[config.mk]
export PLATFORM = ihp-sg13g2
export DESIGN_NAME = reg_map_wr_ctrl
export DESIGN_NICKNAME = d
export VERILOG_FILES = /design/src/rtl/reg_map_pkg.sv /design/src/rtl/reg_map_wr_ctrl_sat_cnt8.sv /design/src/rtl/reg_map_wr_ctrl.sv
export SDC_FILE = /design/constraint.sdc
export NUM_CORES = 1
export LEC_CHECK = 0
export BUFFER_PORTS_ARGS = -buffer_cell sg13g2_buf_2
export CAP_MARGIN = 25
export CORE_MARGIN = 35
export CORE_UTILIZATION = 41
export CTS_BUF_LIST = sg13g2_buf_4 sg13g2_buf_8 sg13g2_buf_16
export DETAILED_ROUTE_END_ITERATION = 16
export PLACE_DENSITY_LB_ADDON = 0.08
export SLEW_MARGIN = 40
export SYNTH_ARGS = -nofsm -noshare
export SYNTH_HDL_FRONTEND = slang
export SYNTH_SLANG_ARGS = --single-unit
[constraint.sdc]
create_clock -name aclk -period 1 [get_ports aclk]
set_input_delay 0.1 -clock aclk [delete_from_list [all_inputs] [get_ports aclk]]
set_output_delay 0.1 -clock aclk [all_outputs]
set_load 0.005 [all_outputs]
[src/rtl/reg_map_pkg.sv]
// Shared constants for the register-map write path: address map, response
// codes, MAC speed encodings and the write controller's FSM states.
package reg_map_pkg;

    localparam logic [7:0] ADDR_CHIRP  = 8'h00;
    localparam logic [7:0] ADDR_DDC    = 8'h10;
    localparam logic [7:0] ADDR_ADC    = 8'h20;
    localparam logic [7:0] ADDR_MAC    = 8'h23;
    localparam logic [7:0] ADDR_STATUS = 8'h30;

    localparam logic [1:0] ERR_OK   = 2'b00;
    localparam logic [1:0] ERR_ADDR = 2'b01;
    localparam logic [1:0] ERR_VAL  = 2'b10;
    localparam logic [1:0] ERR_RO   = 2'b11;

    // 2'b00 and 2'b11 are reserved and rejected with ERR_VAL.
    localparam logic [1:0] MAC_SPEED_RSVD0 = 2'b00;
    localparam logic [1:0] MAC_SPEED_100M  = 2'b01;
    localparam logic [1:0] MAC_SPEED_1G    = 2'b10;
    localparam logic [1:0] MAC_SPEED_RSVD3 = 2'b11;

    localparam int UPD_CHIRP = 0;
    localparam int UPD_DDC   = 1;
    localparam int UPD_ADC   = 2;
    localparam int UPD_MAC   = 3;

    typedef enum logic [1:0] {
        ST_IDLE   = 2'd0,
        ST_DECODE = 2'd1,
        ST_APPLY  = 2'd2,
        ST_RESP   = 2'd3
    } wr_state_t;

endpackage

[src/rtl/reg_map_wr_ctrl_sat_cnt8.sv]
// 8-bit event counter that holds at 255 instead of wrapping.
module sat_cnt8 (
    input  logic       aclk,
    input  logic       clr,
    input  logic       inc,
    output logic [7:0] count
);

    always_ff @(posedge aclk) begin
        if (clr) begin
            count <= 8'd0;
        end else if (inc && (count != 8'hFF)) begin
            count <= count + 8'd1;
        end
    end

endmodule

[src/rtl/reg_map_wr_ctrl.sv]
// Masked read-modify-write controller for the radar configuration register
// bank; one command in flight, one-cycle response strobe, event counters.
module reg_map_wr_ctrl
    import reg_map_pkg::*;
#(
    parameter int                         REG_ADDR_WIDTH   = 8,
    parameter int                         CORE_DATA_WIDTH  = 32,
    parameter logic [CORE_DATA_WIDTH-1:0] CHIRP_PERIOD_RST = 32'd10
) (
    input  logic                       aclk,
    input  logic                       areset,
    // A command transfers on an edge where reg_map_wr_cmd=1 and
    // reg_map_wr_ready=1; cmd seen while ready=0 is dropped and counted.
    input  logic                       reg_map_wr_cmd,
    input  logic [REG_ADDR_WIDTH-1:0]  reg_map_wr_addr,
    input  logic [CORE_DATA_WIDTH-1:0] reg_map_wr_data,
    input  logic [CORE_DATA_WIDTH-1:0] reg_map_wr_keep,
    output logic                       reg_map_wr_ready,
    output logic                       reg_map_wr_valid,
    output logic [1:0]                 reg_map_wr_err,
    output logic [CORE_DATA_WIDTH-1:0] cfg_chirp_period,
    output logic                       cfg_ddc_duc_bypass,
    output logic                       cfg_adc_pkt_en,
    output logic [1:0]                 cfg_mac_speed,
    output logic [3:0]                 cfg_update,
    output logic [31:0]                cfg_status,
    output wr_state_t                  dbg_state
);

    wr_state_t                  state;
    logic [REG_ADDR_WIDTH-1:0]  cmd_addr;
    logic [CORE_DATA_WIDTH-1:0] cmd_data;
    logic [CORE_DATA_WIDTH-1:0] cmd_keep;

    logic [1:0]                 err_q;
    logic [3:0]                 upd_q;
    logic [CORE_DATA_WIDTH-1:0] merged_q;

    logic [1:0]                 dec_err;
    logic [3:0]                 dec_upd;
    logic [CORE_DATA_WIDTH-1:0] dec_merged;
    logic [1:0]                 mac_new;

    logic [7:0] wr_cnt;
    logic [7:0] err_cnt;
    logic [7:0] drop_cnt;

    // dec_upd is only set for an accepted write whose effective keep is nonzero.
    always_comb begin
        dec_err    = ERR_OK;
        dec_upd    = 4'b0000;
        dec_merged = '0;
        mac_new    = (cfg_mac_speed & ~cmd_keep[1:0]) | (cmd_data[1:0] & cmd_keep[1:0]);
        case (cmd_addr)
            REG_ADDR_WIDTH'(ADDR_CHIRP): begin
                dec_merged         = (cfg_chirp_period & ~cmd_keep) | (cmd_data & cmd_keep);
                dec_upd[UPD_CHIRP] = |cmd_keep;
            end
            REG_ADDR_WIDTH'(ADDR_DDC): begin
                dec_merged[0]    = (cfg_ddc_duc_bypass & ~cmd_keep[0]) | (cmd_data[0] & cmd_keep[0]);
                dec_upd[UPD_DDC] = cmd_keep[0];
            end
            REG_ADDR_WIDTH'(ADDR_ADC): begin
                dec_merged[0]    = (cfg_adc_pkt_en & ~cmd_keep[0]) | (cmd_data[0] & cmd_keep[0]);
                dec_upd[UPD_ADC] = cmd_keep[0];
            end
            REG_ADDR_WIDTH'(ADDR_MAC): begin
                dec_merged[1:0] = mac_new;
                if ((mac_new == MAC_SPEED_RSVD0) || (mac_new == MAC_SPEED_RSVD3)) begin
                    dec_err = ERR_VAL;
                end else begin
                    dec_upd[UPD_MAC] = |cmd_keep[1:0];
                end
            end
            REG_ADDR_WIDTH'(ADDR_STATUS): dec_err = ERR_RO;
            default:                      dec_err = ERR_ADDR;
        endcase
    end

    always_ff @(posedge aclk) begin
        if (areset) begin
            state              <= ST_IDLE;
            reg_map_wr_ready   <= 1'b1;
            reg_map_wr_valid   <= 1'b0;
            reg_map_wr_err     <= ERR_OK;
            cfg_update         <= 4'b0000;
            cfg_chirp_period   <= CHIRP_PERIOD_RST;
            cfg_ddc_duc_bypass <= 1'b0;
            cfg_adc_pkt_en     <= 1'b0;
            cfg_mac_speed      <= MAC_SPEED_1G;
            cmd_addr           <= '0;
            cmd_data           <= '0;
            cmd_keep           <= '0;
            err_q              <= ERR_OK;
            upd_q              <= 4'b0000;
            merged_q           <= '0;
        end else begin
            case (state)
                ST_IDLE: begin
                    if (reg_map_wr_cmd) begin
                        cmd_addr         <= reg_map_wr_addr;
                        cmd_data         <= reg_map_wr_data;
                        cmd_keep         <= reg_map_wr_keep;
                        reg_map_wr_ready <= 1'b0;
                        state            <= ST_DECODE;
                    end
                end
                ST_DECODE: begin
                    err_q    <= dec_err;
                    upd_q    <= dec_upd;
                    merged_q <= dec_merged;
                    state    <= ST_APPLY;
                end
                ST_APPLY: begin
                    if (upd_q[UPD_CHIRP]) cfg_chirp_period   <= merged_q;
                    if (upd_q[UPD_DDC])   cfg_ddc_duc_bypass <= merged_q[0];
                    if (upd_q[UPD_ADC])   cfg_adc_pkt_en     <= merged_q[0];
                    if (upd_q[UPD_MAC])   cfg_mac_speed      <= merged_q[1:0];
                    reg_map_wr_valid <= 1'b1;
                    reg_map_wr_err   <= err_q;
                    cfg_update       <= upd_q;
                    state            <= ST_RESP;
                end
                ST_RESP: begin
                    reg_map_wr_valid <= 1'b0;
                    reg_map_wr_err   <= ERR_OK;
                    cfg_update       <= 4'b0000;
                    reg_map_wr_ready <= 1'b1;
                    state            <= ST_IDLE;
                end
                default: state <= ST_IDLE;
            endcase
        end
    end

    sat_cnt8 u_wr_cnt (
        .aclk  (aclk),
        .clr   (areset),
        .inc   (reg_map_wr_valid && (reg_map_wr_err == ERR_OK)),
        .count (wr_cnt)
    );

    sat_cnt8 u_err_cnt (
        .aclk  (aclk),
        .clr   (areset),
        .inc   (reg_map_wr_valid && (reg_map_wr_err != ERR_OK)),
        .count (err_cnt)
    );

    sat_cnt8 u_drop_cnt (
        .aclk  (aclk),
        .clr   (areset),
        .inc   (reg_map_wr_cmd && !reg_map_wr_ready),
        .count (drop_cnt)
    );

    assign cfg_status = {8'h00, drop_cnt, err_cnt, wr_cnt};
    assign dbg_state  = state;

endmodule
; After elaboration in Yosys (flattened, before gate mapping)
; Index checks and enable logic that the tools add are counted.
; Widths: inputs -> output; s select.
[classes]
n_addsub = 3
eq_ne = 12
mux = 17
bitwise = 14
reduce_logical = 24
[ops]
columns = operator, count
row1 = $and 32x32->32, 2
row2 = $not 32->32, 1
row3 = $or 32x32->32, 1
row4 = $reduce_or 32->1, 1
row5 = $mux 30, 1
row6 = $add 8x1->8 const B, 3
row7 = $eq 8x6->1 const B, 3
row8 = $ne 8x8->1 const B, 3
row9 = $reduce_and 2->1, 6
row10 = $eq 8x5->1 const B, 1
row11 = $logic_not 8->1, 1
row12 = $pmux 2 s4, 1
row13 = $pmux 4 s2, 1
row14 = $eq 2x2->1 const B, 3
row15 = $logic_and 1x1->1, 6
row16 = $logic_not 2->1, 3
row17 = $mux 1, 6
row18 = $pmux 1 s2, 3
row19 = $pmux 2 s3, 1
row20 = $reduce_bool 2->1, 3
row21 = $and 2x2->2, 2
row22 = $mux 2, 2
row23 = $pmux 1 s4, 1
row24 = $pmux 2 s2, 1
row25 = other kinds (11), 14
[word_totals]
reg_bits = 180
input_bits = 75
out_inout_bits = 78
elab_cells = 88

; Longest topological paths before layout
[depth]
depth_word = 7
depth_mapped = 8
mapped_depth_nobuf = 4

; Modules after synthesis
; A second synthesis with hierarchy kept.
[unflattened]
cells_unflattened = 869
area_unflattened_um2 = 15294.2
[by_module_without_submodules]
columns = module, instances, cells_per_inst, area_each_um2, seq_area_each_um2
row1 = reg_map_wr_ctrl, 1, 737, 12986.3, 7642.3
row2 = sat_cnt8, 3, 44, 769.3, 391.9

; Worst setup path after synthesis
; No wires, ideal clock.
[synth_path]
kind = flip-flop to flip-flop
from = reg state[0], in the netlist dbg_state[0]
to = reg merged_q[1]
setup_time_ns = 0.125
t_arrival_ns = 0.909
required_time_ns = 0.875
setup_slack_ns = -0.033
stages_incl_launch_ff = 9
path_buffers = 4
period_less_slack_ns = 1.033
cell_sequence = dfrbpq_1 buf_8 nor2b_1 buf_2 and4_1 buf_8 buf_16 nand2_1 a21oi_2
[synth_between]
elab_chain_len = 1
[synth_lines]
columns = item, line_no
row1 = "start, declared", reg_map_wr_ctrl.sv:30  ; wr_state_t state;
row2 = "start signal, assigned", reg_map_wr_ctrl.sv:82  ; state <= ST_IDLE;
row3 = "start signal, assigned", reg_map_wr_ctrl.sv:105  ; state <= ST_DECODE;
row4 = "start signal, assigned", reg_map_wr_ctrl.sv:112  ; state <= ST_APPLY;
row5 = $eq 2x1->1, reg_map_wr_ctrl.sv:98  ; case (state)
row6 = "end signal, assigned", reg_map_wr_ctrl.sv:111  ; merged_q <= dec_merged;
row7 = "end, declared", reg_map_wr_ctrl.sv:37  ; logic [CORE_DATA_WIDTH-1:0] merged_q;
; No other way between the ends.
; A chain may end at the register's enable or synchronous reset.

; Worst setup path after layout
[layout_path]
from = reg cmd_keep[11]
to = reg upd_q[0]
[layout_between]
elab_chain_len = 2
[layout_lines]
columns = item, line_no
row1 = "start, declared", reg_map_wr_ctrl.sv:33  ; logic [CORE_DATA_WIDTH-1:0] cmd_keep;
row2 = "start signal, assigned", reg_map_wr_ctrl.sv:103  ; cmd_keep <= reg_map_wr_keep;
row3 = $reduce_or 32->1, reg_map_wr_ctrl.sv:57  ; dec_upd[UPD_CHIRP] = |cmd_keep;
row4 = $mux 1, reg_map_wr_ctrl.sv:54  ; case (cmd_addr)
row5 = "end signal, assigned", reg_map_wr_ctrl.sv:110  ; upd_q <= dec_upd;
row6 = "end, declared", reg_map_wr_ctrl.sv:36  ; logic [3:0] upd_q;
; No other way between the ends.

==> impl_metrics.toml <==
[clocking]
cts_sinks = 180
cts_tree = "built"
htreeDepth = 5
cts_buffers = 49
clkTransAtPathRegs_ns = 0.03
cts_buffer_depth = 3
root_buffer = "buf_8"
clkLatencyLatePin_ns = 0.37

[floorplanning]
dieArea_sq_mm = 0.0693
core-area_sq_mm = 0.0365
ioPinCount = 153
die_w_um = 263
rows = 50
initial_core_util_pct = 41.9
die_h_um = 263
num_tap_cells = 0

[timing]
finalCriticalPeriod_ns = 1.05
rsz0062_at_grt = "true"
hold_violations = 0
finClkSkew_ns = 0.00626
relSlewSlack_pct = 88.5
final.setup.tns_ns = -0.151
drv_fanout = 1
hold_ws_ns = 0.0496
finalSetupViolCount = 9
setup_ws_ns = -0.0455
period_share_pct = 105
tightest_slew_ns = 0.289
slew_violations = 0
max_freq_ghz = 0.956

[power]
powerDensity_mw_per_mm2 = 846
ir_drop_uv = 27100
cellLeakagePower_nw = 1060
power.total_mw = 18.7

[detailed_routing]
viasPerCell = 5.11
num_vias = 7324
routedWlPerCell_um = 24.9
ant_nets = 0
initialDrtViolationCount = 335
drc = 0
drtPass1Iterations = 4
routed_wirelength_mm = 35.7

[global_route]
gr-total-overflow = 0
antenna_found_initial = 0
grt_pass1_wl_mm = 53.7
grt_pass1_vias = 7670
grt_use_total_pct = 6.70
grt_max_degree = 17

[worst_setup_path]
crit_arrival_ns = 1.30
cpLargestDelayFamily = "simple AND/OR/NAND/NOR gates"
crit_path_start_kind = "register"
cp_data_required_time_ns = 1.25
critPathKind = "reg -> reg"
end_kind = "register"
critPathMaxStageDelay_ns = 0.23
cpMaxStageDelayCell = "nand4_1"
cp_max_fo = 3
cp_num_buf_inv = 1
r2r_setup_slack_ns = -0.05
cp_cell_sequence = "nor4_2 > buf_1 > nand4_1 > o21ai_1 > a21oi_2"

[logic_synthesis]
synth-seq-area-share_pct = 57.6
yosysWarnings = 1
synth_seq_cells = 180
ys.flop_type = "dfrbpq_1"
syn_avg_cell_area_sq_um = 17.5
synth_area_sq_mm = 0.0153
synth.distinct_cells = 37
synth_cells = 872

[place]
preCtsSetupSlack_ns = -0.152
io_buffers = 144
place_hpwl_mm = 27.4
gp_congestion = 0.515

[min_path]
hold_class = "in -> reg"

[cells_and_area]
nNetsFinal = 1498
area_growth_pct = 44.5
antenna_cells = 0
fin_util_pct = 60.6
drive_gt1_share_pct = 21.6

[outcome]
violations = "max-fanout violations, negative setup slack"
status = "finished with violations"

[flow_run]
drv_cap = 0
-- final timing paths --
path,cells after the start,end,from
worst max-delay path,5,upd_q[0],cmd_keep[11]
worst max register to register,5,upd_q[0],cmd_keep[11]
worst min-delay path,4,merged_q[0],areset
worst min register to register,2,err_q[0],err_q[0]
-- worst min-delay path: cells and delay by family --
family          cells  cell delay [ns]
buf+inv             2             0.19
compound gates      2             0.10
-- cell usage in the layout (no fill, tap or decap), types with 14 or more instances in the layout --
cell           netlist  routed
a21oi_1            137     133
o21ai_1             14      14
buf_2               24     164
inv_1               10      22
nor2_1              53      49
buf_1               31     101
buf_16               3      20
dfrbpq_1           180     170
a22oi_1             33      33
tiehi                1     180
nand3_1             20      20
nand2_1            232     225
buf_8                8      69
dlygate4sd3_1        0      73
mux2_1              36      36
-- cell usage after synthesis, types with 11 or more instances --
library cell	number	area, sq um
o21ai_1	14	127
nor3_1	12	109
buf_1	31	225
buf_2	24	218
nand3_1	20	181
mux2_1	36	653
dfrbpq_1	180	8820
nor2_1	53	385
nand2_1	232	1680
a21oi_1	137	1240
nand4_1	11	120
a22oi_1	33	358
-- timing repair --
action | 4_1_cts | 5_1_grt
gates cloned | 0 | 0
pin swaps | 28 | 38
endpoints found under the hold margin | 74 | 0
endpoints found under the setup margin | 121 | 126
setup buffers | 11 | 7
resized for setup | 22 | 53
hold buffers | 73 | 0
-- where the power goes --
| part | switching, mW | total [mW] | internal [mW] |
|---|---|---|---|
| combinational | 0.666 | 1.44 | 0.769 |
| sequential | 0.0985 | 10.1 | 10.0 |
| clock | 2.34 | 7.13 | 4.78 |
-- flip-flops by register name, summed over array words and instances (netlist names) --
| signal | count |
|---|---|
| cfg_adc_pkt_en | 1 |
| cfg_chirp_period | 32 |
| cfg_ddc_duc_bypass | 1 |
| cfg_mac_speed | 2 |
| cfg_update | 4 |
| cmd_addr | 8 |
| cmd_data | 32 |
| cmd_keep | 32 |
| dbg_state | 2 |
| err_q | 2 |
| merged_q | 32 |
| reg_map_wr_err | 2 |
| reg_map_wr_ready | 1 |
| reg_map_wr_valid | 1 |
| u_drop_cnt.count | 8 |
| u_err_cnt.count | 8 |
| u_wr_cnt.count | 8 |
| upd_q | 4 |
-- cell type report --
class                      count  area, sq um
fill                        1906        14400
sequential                   180         8840
clock buffer                  49         1500
multi-input combinational    607         5710
tie                          188         1360
inverter                      11         61.7
clock inverter                12         65.3
timing repair buffer         386         4560
-- logic make-up after synthesis --
kind of cell | Yosys count | share of synthesized area [%]
muxes | 37 | 4.40
buffers and inverters | 83 | 5.99
DFF | 180 | 57.6
xor gates and xnor gates | 1 | 0.0949
AOI/OAI and AO/OA | 188 | 11.7
and+or+nand+nor | 381 | 20.1
other | 2 | 0.0949
-- routing by layer --
| metal | global-route usage, % | routed length, um |
|---|---|---|
| Metal2 | 17.0 | 19700 |
| Metal4 | 0 | 353 |
| Metal5 | 0 | 0 |
| Metal3 | 10.5 | 15600 |
-- stage by stage --
stage               cells  instance area [sq um]
detailed placement   1283                  18700
finish               1433                  22100
floorplan            1058                  16700
global route         1433                  22100
global placement     1283                  18700
CTS                  1428                  21800
Power figures use the tool's default switching activity.
